File: src/rtl/scan_pkg.sv
// Shared constants for the multiplexed display scanner: parameter limits,
// counter widths and the hex 7-segment glyph table (gfedcba, active-high).
package scan_pkg;

  localparam int MAX_DIGITS = 8;
  localparam int MIN_DIV    = 2;
  localparam int MAX_DIV    = 65535;
  localparam int CNT_W      = 16;
  localparam int IDX_W      = 3;

  typedef logic [6:0] seg7_t;

  // Entry n is the glyph for nibble n; the first element listed is nibble F.
  localparam logic [15:0][6:0] HEX_GLYPHS = {
    7'b1110001,  // F
    7'b1111001,  // E
    7'b1011110,  // d
    7'b0111001,  // C
    7'b1111100,  // b
    7'b1110111,  // A
    7'b1101111,  // 9
    7'b1111111,  // 8
    7'b0000111,  // 7
    7'b1111101,  // 6
    7'b1101101,  // 5
    7'b1100110,  // 4
    7'b1001111,  // 3
    7'b1011011,  // 2
    7'b0000110,  // 1
    7'b0111111   // 0
  };

endpackage

File: src/rtl/scan_display_gen_if.sv
// Bus between a digit source and the scanner: load-side inputs and the
// multiplexed display drive outputs.
interface scan_display_gen_if #(
  parameter int NUM_DIGITS = 4
) ();

  logic                      en;
  logic                      load;
  logic [4*NUM_DIGITS-1:0]   digits;
  logic [NUM_DIGITS-1:0]     dp;
  logic                      lz_en;
  logic [NUM_DIGITS-1:0]     sel;
  logic [6:0]                seg;
  logic                      dp_out;
  logic                      frame_done;

  modport master (
    output en, load, digits, dp, lz_en,
    input  sel, seg, dp_out, frame_done
  );

  modport slave (
    input  en, load, digits, dp, lz_en,
    output sel, seg, dp_out, frame_done
  );

endinterface

File: src/rtl/seg7_decode.sv
// Combinational hex nibble to 7-segment glyph lookup (gfedcba, active-high).
module seg7_decode
  import scan_pkg::*;
(
  input  logic [3:0] nibble_i,
  output seg7_t      seg_o
);

  assign seg_o = HEX_GLYPHS[nibble_i];

endmodule

File: src/rtl/scan_display_gen.sv
// Time-multiplexed hex display scanner with double-buffered digit data,
// leading-zero suppression, per-slot dead time and registered outputs.
module scan_display_gen
  import scan_pkg::*;
#(
  parameter int NUM_DIGITS  = 4,
  parameter int DIV         = 32,
  parameter int BLANK       = 1,
  parameter int SEL_ACT_LOW = 0,
  parameter int SEG_ACT_LOW = 0
) (
  input logic               clk,
  input logic               rst,
  scan_display_gen_if.slave bus
);

  localparam logic [CNT_W-1:0]      LAST_CNT  = CNT_W'(DIV - 1);
  localparam logic [IDX_W-1:0]      LEFT_IDX  = IDX_W'(NUM_DIGITS - 1);
  localparam logic [NUM_DIGITS-1:0] SEL_IDLE  = (SEL_ACT_LOW != 0) ? '1 : '0;
  localparam seg7_t                 SEG_IDLE  = (SEG_ACT_LOW != 0) ? 7'h7F : 7'h00;
  localparam logic                  DP_IDLE   = (SEG_ACT_LOW != 0);

  if (NUM_DIGITS < 1 || NUM_DIGITS > MAX_DIGITS || DIV < MIN_DIV || DIV > MAX_DIV ||
      BLANK < 0 || BLANK > DIV - 1) begin : gBadParam
    $error("scan_display_gen: parameter out of legal range");
  end

  logic [CNT_W-1:0]        cnt_q, cnt_d;
  logic [IDX_W-1:0]        idx_q, idx_d;
  logic [4*NUM_DIGITS-1:0] bufDigits_q, dispDigits_q;
  logic [NUM_DIGITS-1:0]   bufDp_q, dispDp_q;
  logic                    bufLz_q, dispLz_q;
  logic [NUM_DIGITS-1:0]   sel_q, sel_d;
  seg7_t                   seg_q, seg_d;
  logic                    dpOut_q, dpOut_d;

  logic                    tick, frameEdge, inBlank, active, suppress, upperZero, dpSel;
  logic [3:0]              nibble;
  logic [NUM_DIGITS-1:0]   selOneHot;
  seg7_t                   glyph;

  assign tick      = bus.en && (cnt_q == LAST_CNT);
  assign frameEdge = tick && (idx_q == '0);

  if (BLANK == 0) begin : gNoBlank
    assign inBlank = 1'b0;
  end else begin : gBlank
    assign inBlank = (cnt_q < CNT_W'(BLANK));
  end

  assign active = bus.en && !inBlank;

  always_comb begin
    cnt_d = cnt_q;
    idx_d = idx_q;
    if (bus.en) begin
      cnt_d = tick ? '0 : cnt_q + 1'b1;
      if (tick) begin
        idx_d = (idx_q == '0) ? LEFT_IDX : idx_q - 1'b1;
      end
    end
  end

  // A digit is blanked only when it and every digit to its left are zero.
  always_comb begin
    nibble    = 4'h0;
    dpSel     = 1'b0;
    selOneHot = '0;
    upperZero = 1'b1;
    for (int i = 0; i < NUM_DIGITS; i++) begin
      if (IDX_W'(i) == idx_q) begin
        nibble       = dispDigits_q[4*i +: 4];
        dpSel        = dispDp_q[i];
        selOneHot[i] = 1'b1;
      end
      if (IDX_W'(i) >= idx_q && dispDigits_q[4*i +: 4] != 4'h0) begin
        upperZero = 1'b0;
      end
    end
    suppress = dispLz_q && (idx_q != '0) && upperZero;
  end

  seg7_decode u_decode (
    .nibble_i (nibble),
    .seg_o    (glyph)
  );

  always_comb begin
    sel_d   = active ? selOneHot : '0;
    seg_d   = (active && !suppress) ? glyph : 7'h00;
    dpOut_d = active && dpSel;
  end

  // Polarity is applied only here, so all upstream logic stays active-high.
  always_ff @(posedge clk) begin
    if (rst) begin
      cnt_q        <= '0;
      idx_q        <= LEFT_IDX;
      bufDigits_q  <= '0;
      bufDp_q      <= '0;
      bufLz_q      <= 1'b0;
      dispDigits_q <= '0;
      dispDp_q     <= '0;
      dispLz_q     <= 1'b0;
      sel_q        <= SEL_IDLE;
      seg_q        <= SEG_IDLE;
      dpOut_q      <= DP_IDLE;
    end else begin
      cnt_q <= cnt_d;
      idx_q <= idx_d;
      if (bus.load) begin
        bufDigits_q <= bus.digits;
        bufDp_q     <= bus.dp;
        bufLz_q     <= bus.lz_en;
      end
      if (frameEdge) begin
        dispDigits_q <= bufDigits_q;
        dispDp_q     <= bufDp_q;
        dispLz_q     <= bufLz_q;
      end
      sel_q   <= sel_d ^ SEL_IDLE;
      seg_q   <= seg_d ^ SEG_IDLE;
      dpOut_q <= dpOut_d ^ DP_IDLE;
    end
  end

  assign bus.sel        = sel_q;
  assign bus.seg        = seg_q;
  assign bus.dp_out     = dpOut_q;
  assign bus.frame_done = frameEdge;

endmodule

File: src/flat_wrapper.sv
// flat-port wrapper written by rule: the top's interface ports become plain ports
module scan_display_gen_flat import scan_pkg::*;
#(
  parameter int NUM_DIGITS  = 4,
  parameter int DIV         = 32,
  parameter int BLANK       = 1,
  parameter int SEL_ACT_LOW = 0,
  parameter int SEG_ACT_LOW = 0
)
  (clk, rst, bus_en, bus_load, bus_digits, bus_dp, bus_lz_en, bus_sel, bus_seg, bus_dp_out, bus_frame_done);
  scan_display_gen_if #(.NUM_DIGITS(NUM_DIGITS)) bus_i ();
  input logic clk;
  input logic rst;
  input wire logic [$bits(bus_i.en)-1:0] bus_en;
  input wire logic [$bits(bus_i.load)-1:0] bus_load;
  input wire logic [$bits(bus_i.digits)-1:0] bus_digits;
  input wire logic [$bits(bus_i.dp)-1:0] bus_dp;
  input wire logic [$bits(bus_i.lz_en)-1:0] bus_lz_en;
  output wire logic [$bits(bus_i.sel)-1:0] bus_sel;
  output wire logic [$bits(bus_i.seg)-1:0] bus_seg;
  output wire logic [$bits(bus_i.dp_out)-1:0] bus_dp_out;
  output wire logic [$bits(bus_i.frame_done)-1:0] bus_frame_done;
  assign bus_i.en = bus_en;
  assign bus_i.load = bus_load;
  assign bus_i.digits = bus_digits;
  assign bus_i.dp = bus_dp;
  assign bus_i.lz_en = bus_lz_en;
  assign bus_sel = bus_i.sel;
  assign bus_seg = bus_i.seg;
  assign bus_dp_out = bus_i.dp_out;
  assign bus_frame_done = bus_i.frame_done;
  scan_display_gen #(.NUM_DIGITS(NUM_DIGITS), .DIV(DIV), .BLANK(BLANK), .SEL_ACT_LOW(SEL_ACT_LOW), .SEG_ACT_LOW(SEG_ACT_LOW)) u_core (.clk(clk), .rst(rst), .bus(bus_i));
endmodule
File: config.mk
export PLATFORM = asap7
export DESIGN_NAME = scan_display_gen_flat
export DESIGN_NICKNAME = d
export VERILOG_FILES = /design/src/rtl/scan_pkg.sv /design/src/rtl/scan_display_gen_if.sv /design/src/rtl/seg7_decode.sv /design/src/rtl/scan_display_gen.sv /design/src/flat_wrapper.sv
export SDC_FILE = /design/constraint.sdc
export NUM_CORES = 1
export LEC_CHECK = 0
export BUFFER_PORTS_ARGS = -buffer_cell BUFx2_ASAP7_75t_R
export CAP_MARGIN = 10
export CORE_MARGIN = 1
export CORE_UTILIZATION = 59
export CORNER = TC
export DETAILED_ROUTE_END_ITERATION = 8
export PLACE_DENSITY = 0.81
export SLEW_MARGIN = 15
export SYNTH_ARGS = -nofsm -noshare
export SYNTH_HDL_FRONTEND = slang
export SYNTH_SLANG_ARGS = --single-unit
File: constraint.sdc
# times in ps, capacitances in fF
create_clock -name clk -period 420 [get_ports clk]
set_input_delay 21 -clock clk [delete_from_list [all_inputs] [get_ports clk]]
set_output_delay 21 -clock clk [all_outputs]
set_load 2 [all_outputs]
==> reports/metrics.csv, run 1 <==
metric,value,unit
status,finished clean,
slew_viol_final,0,
syn_nets,380,
fmax,2640,MHz
grt_pass1_vias,2884,
max_stage_delay,74,ps
dp_slack,66.5,ps
arrival,358,ps
synth_top_area_share,45.4,%
wl_m4,63,um
grt_max_degree,60,
clk_latency,65,ps
yosys_most_used_dff,DFFHQNx1,
slew_headroom,49.7,%
num_vias,3267,
nFillCells,391,
p_comb_share,8.2,%
synth-seq-area-share,45.4,%
fin_crit,379,ps
worstMarginPinSlew,161,ps
maxCapViolCount,0,
synthesis.instances,355,
setup_tns,0,ps
ys_top_cells_by_area,"DFFHQNx1 (45%), OA211x2 (13%), NAND2x1 (12%)",
syn_avg_cell_area,0.132,um^2
drt_iter0_markers,111,
htreeDepth,3,
worst_slack,40.7,ps
hold_depth,5,
fin_util,72.3,%
dieArea,119,um^2
wirelength,736,um
wl_m3,347,um
async_flop_share,0,%
r2r-start,u_core.cnt_q[10],
hold_path_end,u_core.cnt_q[0],
clockBufferDepth,2,
reg2reg_depth,7,
wl_per_cell,1.46,um
cp_max_fo,14,
first_pass_iters,4,
worst_path_max_delay_cell,DFFHQNx1,
syn_to_final_growth,17.9,%
peakVddDrop,0.00201,V
pwr_density_cell,6550,nW/um^2
postRouteAntennaNets,0,
hold_class,in -> reg,
yosysTopAreaCell,DFFHQNx1,
power_switching,88.8,uW
finalSetupViolations,0,
synth-seq-cells,73,
fin_skew,7.85,ps
core,76.5,um^2
start_util,61.3,%
clock_sinks,73,
multi_input_comb_area,22.3,um^2
power.leakage,0.0530,uW
pwr-share-clk,32.6,%
hold_start,bus_en,
cts_root_buffer,BUFx2,
rsz0062_at_grt,false,
crit_required,399,ps
grt_overflow,0,
rows,32,
regArea,21.3,um^2
netlist_top_cells_count,"DFFHQNx1 (73), NAND2x1 (63), OA211x2 (54), INVx1 (41), AND3x1 (18)",
cts_tree,done,
numCtsBuffers,9,
critical_path_buf_inv_count,1,
crit_family,simple AND/OR/NAND/NOR gates,
place_congestion,0.535,
synthesis.area,46.9,um^2
crit_chain,"AND4x1, AND5x1, AND3x1, AND2x2, BUFx2",
cp-end-kind,primary output,
grt_pass1_wl,1230,um
post-dp-hpwl,496,um
m2Wirelength,307,um
vias_per_cell,6.48,
power_frac_seq,59.2,%
grtUsageTotal,7.63,%
cp-start-kind,flop,
ys_types,28,
rr_endpoint,u_core.dispDigits_q[10],
port_buffers,37,
switching_share,24.5,%
pin_count,38,
critPathKind,reg -> out,
die_w,10.9,um
drive_above_1_share,43.2,%
fin_nets,460,
reg2reg_slack,62,ps
dieHeight,10.9,um
p_int,273,uW
clkTransAtPathRegs,41,ps
drc_errors,0,
diodes,0,
power.total,362,uW
synth_warnings,1,
synth_most_common_cell,DFFHQNx1,
hold_viol,0,
min_period_over_period,90.3,%
power by group through the flow:
stage	Sequential (uW)	Clock (uW)	Combinational, uW
global route	215	126	31.7
CTS	214	119	28.5
finish	214	118	29.9
global placement	223	0	22.3
floorplan	223	0	16.9
detailed placement	224	0	22.6
worst register-to-register path, stage delays in order (launching register included):
cell,delay [ps]
DFFHQNx1,74
AND4x1,42
AND5x1,53
AND3x1,39
AND2x2,48
BUFx6f,43
NAND2x1,18
OA211x2,36
flip-flops by register name, summed over array words and instances, names as in the netlist:
signal	count
u_core.bufDigits_q	16
u_core.bufDp_q	4
u_core.bufLz_q	1
u_core.bus.dp_out	1
u_core.bus.seg	7
u_core.bus.sel	4
u_core.cnt_q	16
u_core.dispDigits_q	16
u_core.dispDp_q	4
u_core.dispLz_q	1
u_core.idx_q	3
per-layer routing:
layer / share of wire, % / global-route usage (%)
M2: 42 / 18.3
M3: 47 / 13.9
M4: 8.6 / 2.64
M5: 2.4 / 2.67
M6: 0 / 0
M7: 0 / 0
worst max path at each step:
stage	from	to	cells past startpoint
after global routing	u_core.cnt_q[10]	bus_frame_done	5
after floorplan	u_core.cnt_q[3]	u_core.cnt_q[15]	6
after CTS	u_core.cnt_q[10]	bus_frame_done	5
after global placement	u_core.cnt_q[3]	u_core.cnt_q[15]	6
after detailed placement	u_core.cnt_q[3]	u_core.cnt_q[15]	6
final	u_core.cnt_q[10]	bus_frame_done	5
area by class of cell:
| cell class | count | area share [%] |
|---|---|---|
| clock buffers | 13 | 2.11 |
| clock inverters | 3 | 0.474 |
| inverters | 42 | 3.35 |
| multi-input cells | 220 | 40.3 |
| flip-flops and latches | 73 | 38.5 |
| well taps | 64 | 3.37 |
| repair buffers | 89 | 12.0 |
per-stage QoR:
step	cells	area, um^2	hold slack [ps]
final	504	55.3	10.4
after global routing	504	55.3	8.16
after CTS	496	54.7	0.446
after detailed placement	441	50.5	38.4
after global placement	441	50.5	38.0
after floorplan	355	46.9	15.7
placed cells by master, fill, tap and decap left out, types with 8 or more instances in the layout:
cell / netlist / final
OR2x2: 8 / 8
OR3x1: 9 / 9
AND3x1: 18 / 18
AO21x1: 9 / 9
INVx1: 41 / 41
AND2x2: 10 / 10
OAI21x1: 9 / 9
BUFx2: 17 / 94
NAND2x1: 63 / 63
OA211x2: 54 / 54
DFFHQNx1: 73 / 73
logic make-up (layout without fill, tap and decap cells):
group	after synthesis	in the layout	share of synthesized area, %
buf+inv	62	147	7.15
compound gates	86	86	21.0
flops	73	73	45.4
xor+xnor	5	5	1.71
simple gates	129	129	24.7
what timing repair did:
| action | 4_1_cts | 5_1_grt |
|---|---|---|
| setup buffers | 0 | 0 |
| resized for setup | 0 | 0 |
| hold buffers | 39 | 8 |
| endpoints found under the hold margin | 24 | 8 |
Power figures use the tool's default switching activity.
==> inputs of run 2 (changes only) <==
Settings changed: SLEW_MARGIN 15 to not set, SYNTH_HIERARCHICAL set to 1, SYNTH_MINIMUM_KEEP_SIZE set to 0.
==> run 2 against run 1 <==
Worst setup slack better by 4.7 ps. Hold slack better by 0.62 ps. Critical path depth did not move. Clock power is 31% higher. Critical path type unchanged. Total power is 9.8% higher. Sequential power about the same. Via count rose by 10%. Final area grew 6.6%.
==> reports/metrics.csv, run 2 <==
metric,value,unit,change
status,finished clean,,
hold_viol,0,,unchanged
fmax,2670,MHz,+1.2%
post-dp-hpwl,556,um,+12%
regArea,21.3,um^2,unchanged
cp-end-kind,primary output,,
clkTransAtPathRegs,40,ps,about the same
cts_root_buffer,BUFx2,,
worst_path_max_delay_cell,DFFHQNx1,,
synth_comb_area_leader,simple AND/OR/NAND/NOR gates,,
start_util,60.1,%,-1.2 points
fin_crit,375,ps,-4.67 ps
r2r-start,u_core/idx_q[1],,
grtUsageTotal,8.59,%,+0.95 points
rr_endpoint,u_core/bus.seg[0],,
die_w,11.3,um,+3.4%
synth_warnings,34,,+33
postRouteAntennaNets,0,,unchanged
power.leakage,0.0518,uW,-2.2%
synth-seq-cells,73,,unchanged
rows,34,,+6.3%
cts_tree,done,,
netlist_top_cells_count,"DFFHQNx1 (73), NAND2x1 (45), OA211x2 (30), AND4x1 (29), INVx1 (29)",,
wl_m3,412,um,+19%
min_period_over_period,89.2,%,-1.1 points
fin_nets,464,,+0.87%
m2Wirelength,337,um,+9.8%
rsz0062_at_grt,false,,
numCtsBuffers,9,,unchanged
crit_required,399,ps,about the same
ys_top_cells_by_area,"DFFHQNx1 (42%), NAND2x1 (7.7%), AOI211x1 (7.6%)",,
async_flop_share,0,%,unchanged
syn_avg_cell_area,0.138,um^2,+4.1%
htreeDepth,3,,unchanged
setup_tns,0,ps,unchanged
peakVddDrop,0.00229,V,+14%
first_pass_iters,4,,unchanged
wl_m4,76,um,+21%
port_buffers,37,,unchanged
clockBufferDepth,2,,unchanged
fin_util,69.6,%,-2.8 points
grt_pass1_vias,3320,,+15%
nFillCells,390,,-0.26%
reg2reg_slack,86,ps,+24 ps
grt_pass1_wl,1430,um,+16%
cp-start-kind,flop,,
clk_latency,67,ps,+2 ps
synthesis.instances,370,,+4.2%
yosys.area_share.simple,28.7,%,+4.0 points
critPathKind,reg -> out,,
pwr_density_cell,6750,nW/um^2,+3.1%
cp_max_fo,25,,+11
synth_top_area_share,41.8,%,-3.6 points
synth_most_common_cell,DFFHQNx1,,
core,84.8,um^2,+11%
slew_headroom,47.5,%,-2.2 points
clock_sinks,73,,unchanged
crit_family,simple AND/OR/NAND/NOR gates,,
grt_max_degree,43,,-28%
wirelength,845,um,+15%
place_congestion,0.557,,+4.2%
grt_overflow,0,,unchanged
reg2reg_depth,7,,unchanged
crit_path_start,u_core/cnt_q[6],,
hold_path_end,u_core/dispDigits_q[3],,
hold_start,rst,,
drive_above_1_share,35.1,%,-8.0 points
top_regs,"u_core/bufDigits_q: 16 flops, u_core/cnt_q: 16 flops, u_core/dispDigits_q: 16 flops",,
worstMarginPinSlew,168,ps,+7.11 ps
hold_class,in -> reg,,
wl_per_cell,1.65,um,+13%
power.total,398,uW,+9.8%
yosysTopAreaCell,DFFHQNx1,,
dieHeight,11.3,um,+3.4%
finalSetupViolations,0,,unchanged
most-common-layout-cells,"BUFx2 (91), DFFHQNx1 (73), NAND2x1 (45)",,
arrival,354,ps,-5 ps
dieArea,127,um^2,+6.9%
maxCapViolCount,0,,unchanged
synthesis.area,50.9,um^2,+8.5%
syn_to_final_growth,15.8,%,
critical_path_buf_inv_count,2,,+1
vias_per_cell,7.04,,+8.6%
multi_input_comb_area,25.8,um^2,+16%
drt_iter0_markers,137,,+23%
crit_chain,"AND4x1, AND3x1, BUFx3, AND3x1, BUFx2",,
yosys_most_used_dff,DFFHQNx1,,
syn_nets,395,,+3.9%
drc_errors,0,,unchanged
slew_viol_final,0,,unchanged
diodes,0,,unchanged
hold_depth,3,,-2
synth_xor_area_share,0.945,%,-0.76 points
cp_common_cell,AND3x1,,
synth_compound_area_share,20.7,%,-0.31 points
synth-seq-area-share,41.8,%,-3.6 points
num_vias,3605,,+10%
fin_skew,7.75,ps,-0.0986 ps
max_stage_delay,99,ps,+25 ps
ys_types,34,,+21%
synthAdderAreaFrac,0.286,%,+0.29 points
layout_commonest_cell,BUFx2,,
pin_count,38,,unchanged
## run 2: cell type report
class / instances / share of cell area (%)
Multi-Input combinational cell: 237 / 43.8
Sequential cell: 73 / 36.1
Clock buffer: 12 / 2.72
Tap cell: 68 / 3.36
Timing Repair Buffer: 87 / 11.0
Inverter: 31 / 2.45
Clock inverter: 4 / 0.593
## run 2: logic make-up (layout without fill, tap and decap cells)
| family | count (synthesis) | in the layout |
|---|---|---|
| flops | 73 | 73 |
| simple gates | 153 | 153 |
| compound gates | 80 | 80 |
| buf+inv | 60 | 134 |
| fa+ha+maj | 1 | 1 |
| xor+xnor | 3 | 3 |
## run 2: what timing repair did
action                    4_1_cts  5_1_grt
hold endpoints to repair       23        1
hold buffers                   43        1
gates resized for setup         0        0
setup buffers                   0        0
## run 2: worst min-delay path: stages
cell and delay, ps:
BUFx2 14, BUFx3 36, AOI211x1 19
## run 2: how the worst max path moves through the flow
stage	depth (start not counted)	to	slack, ps
after detailed placement	7	u_core/bus.seg[1]	95
after global placement	8	u_core/bus.seg[0]	100
after CTS	5	bus_frame_done	49
final	5	bus_frame_done	45
after floorplan	9	u_core/bus.seg[1]	102
after global routing	5	bus_frame_done	32
## run 2: report_power, final
| group | internal, uW | switching, uW | total, uW |
|---|---|---|---|
| combinational | 16.9 | 13.2 | 30.1 |
| clock | 75.8 | 78.3 | 154 |
| sequential | 210 | 3.81 | 214 |
## run 2: metrics by stage
step / setup slack (ps) / instance area (um^2) / cells / hold slack (ps)
floorplan: 102 / 50.9 / 370 / 35.6
global placement: 100 / 53.8 / 452 / 56.3
detailed placement: 94.7 / 53.8 / 452 / 56.5
CTS: 48.8 / 58.9 / 511 / 0.999
global route: 32.3 / 59.0 / 512 / 4.83
finish: 45.4 / 59.0 / 512 / 11.0
## run 2: per-layer routing
layer  track usage (%)  share of wire (%)
M2                19.2                 40
M3                16.7                 49
M4                3.42                9.0
M5                2.75                2.2
M6                   0                  0
M7                   0                  0
==> inputs of run 3 (changes only) <==
Settings changed: BUFFER_PORTS_ARGS -buffer_cell BUFx2_ASAP7_75t_R to not set, CORE_UTILIZATION 59 to 63, DONT_BUFFER_PORTS set to 1.
==> run 3 against run 2 <==
Routed wire length increased by 6.5%. Die area shrank 5.2%. Via count is 0.75% lower. Maximum frequency up 4.1%. Hold slack lost 2.4 ps. Worst setup slack better by 15 ps. Sequential share of layout area grew 1.1 points. Combinational power about the same.
==> reports/metrics.csv, run 3 (synthesis gave the netlist of run 2 again) <==
metric,value,unit,change
finalSetupViolations,0,,unchanged
wirelength,900,um,+6.5%
dieArea,121,um^2,-5.2%
hold_start,rst,,
layout_commonest_cell,BUFx2,,
port_buffers,0,,-100%
cp-start-kind,flop,,
cp-end-kind,primary output,,
core,79.9,um^2,-5.8%
drive_above_1_share,32.6,%,-2.6 points
critPathKind,reg -> out,,
fin_skew,7.93,ps,+0.179 ps
power.total,372,uW,-6.4%
crit_chain,"INVx1, AND4x1, AND3x1",,
dp_slack,94.2,ps,-0.449 ps
clkTransAtPathRegs,42,ps,+2 ps
p_int,278,uW,-8.2%
postRouteAntennaNets,0,,unchanged
diodes,0,,unchanged
first_pass_iters,4,,unchanged
slew_headroom,26.0,%,-22 points
grt_overflow,0,,unchanged
grt_pass1_wl,1510,um,+5.4%
rsz0062_at_grt,false,,
setup_tns,0,ps,unchanged
htreeDepth,3,,unchanged
slew_viol_final,0,,unchanged
grtUsageTotal,9.29,%,+0.71 points
worstMarginPinSlew,237,ps,+68.9 ps
status,finished clean,,
vias_per_cell,7.26,,+3.1%
switching_share,25.4,%,+1.5 points
arrival,339,ps,-15 ps
clock_sinks,73,,unchanged
critical_path_buf_inv_count,1,,-1
hold_viol,0,,unchanged
grt_pass1_vias,3273,,-1.4%
cp_max_fo,24,,-4.0%
power_frac_seq,57.5,%,+3.8 points
cts_setup_buffers,0,,unchanged
p_comb_share,8.0,%,+0.4 points
start_util,63.8,%,+3.7 points
drc_errors,0,,unchanged
cts_root_buffer,BUFx2,,
clockBufferDepth,2,,unchanged
worst_slack,60.2,ps,+14.8 ps
drt_iter0_markers,127,,-7.3%
fin_crit,360,ps,-14.8 ps
die_w,11.0,um,-2.7%
wl_per_cell,1.83,um,+11%
maxCapViolCount,0,,unchanged
numCtsBuffers,9,,unchanged
grt_max_degree,39,,-9.3%
worst_path_max_delay_cell,AND4x1,,
rr_endpoint,u_core/bus.seg[0],,
crit_family,simple AND/OR/NAND/NOR gates,,
pin_count,38,,unchanged
r2r-start,u_core/idx_q[1],,
hold_depth,2,,-1
peakVddDrop,0.00268,V,+17%
dieHeight,11.0,um,-2.7%
reg2reg_depth,7,,unchanged
pwr_density_cell,6500,nW/um^2,-3.6%
hold_path_end,u_core/dispDigits_q[0],,
fin_nets,448,,-3.4%
reg2reg_slack,81,ps,-5 ps
post_cts_resize_count,0,,unchanged
num_vias,3578,,-0.75%
crit_required,399,ps,about the same
max_stage_delay,103,ps,+4 ps
top_regs,"u_core/bufDigits_q: 16 flops, u_core/cnt_q: 16 flops, u_core/dispDigits_q: 16 flops",,
hold_class,in -> reg,,
min_period_over_period,85.7,%,-3.5 points
power.leakage,0.0496,uW,-4.3%
place_congestion,0.556,,-0.16%
syn_to_final_growth,12.4,%,
post-dp-hpwl,562,um,+1.1%
clk_latency,65,ps,-2 ps
most-common-layout-cells,"BUFx2 (76), DFFHQNx1 (73), NAND2x1 (45)",,
power_switching,94.6,uW,-0.71%
cts_tree,done,,
fmax,2780,MHz,+4.1%
pwr-share-clk,34.5,%,-4.3 points
rows,33,,-2.9%
## run 3: changes by cell type in the layout (fill, tap and decap cells not counted)
cell	delta
BUFx2	-15
INVx6	+2
BUFx6f	-1
INVx5	-2
BUFx3	-1
INVx3	+1
BUFx24	-1
## run 3: what timing repair did
action,in CTS,in global routing
hold endpoints to repair,62,0
endpoints found under the setup margin,0,0
hold buffers,67,0
## run 3: routing by layer
layer	GRT usage (%)	routed length (um)	up-vias
M5	2.47	21	0
M7	0	0	-
M6	0	0	0
M3	18.8	452	194
M4	3.34	77	29
M2	20.7	349	1904
M1	-	-	1451
## run 3: per-stage QoR
step	hold slack, ps	std cells	utilization, %	instance area [um^2]
after floorplan	35.6	370	-	50.9
after global placement	20.8	411	63.6	50.8
after detailed placement	25.7	411	63.6	50.8
after CTS	5.54	493	71.7	57.2
after global routing	6.13	493	71.7	57.2
final	8.64	493	71.7	57.2
## run 3: worst max-delay path by stage
stage | start | endpoint | depth (start not counted)
final | u_core/cnt_q[0] | bus_frame_done | 3
after global routing | u_core/cnt_q[7] | bus_frame_done | 4
after CTS | u_core/cnt_q[6] | bus_frame_done | 4
after detailed placement | u_core/idx_q[1] | u_core/bus.seg[1] | 7
after global placement | u_core/idx_q[1] | u_core/bus.seg[0] | 8
after floorplan | u_core/idx_q[0] | u_core/bus.seg[1] | 9
## run 3: worst register-to-register path, stage delays in order (launching register included)
cell and delay [ps]:
DFFHQNx1 89, INVx1 35, AND2x2 35, AO33x2 56
OR2x6 36, OR3x1 29, OA211x2 37, AND3x1 16
## run 3: final cells by class
class | instances | area, um^2
Clock buffer | 10 | 1.09
Clock inverter | 5 | 0.452
Fill cell | 362 | 22.6
Inverter | 31 | 1.44
Multi-Input combinational cell | 237 | 25.8
Sequential cell | 73 | 21.3
Tap cell | 66 | 1.92
Timing Repair Buffer | 71 | 5.23
## run 3: power groups by stage
stage	registers (uW)	clock network (uW)	logic, uW
6_report	214	128	29.9
5_1_grt	214	135	31.3
4_1_cts	214	129	29.1
3_5_place_dp	223	0	16.2
3_3_place_gp	223	0	15.8
2_1_floorplan	223	0	17.4
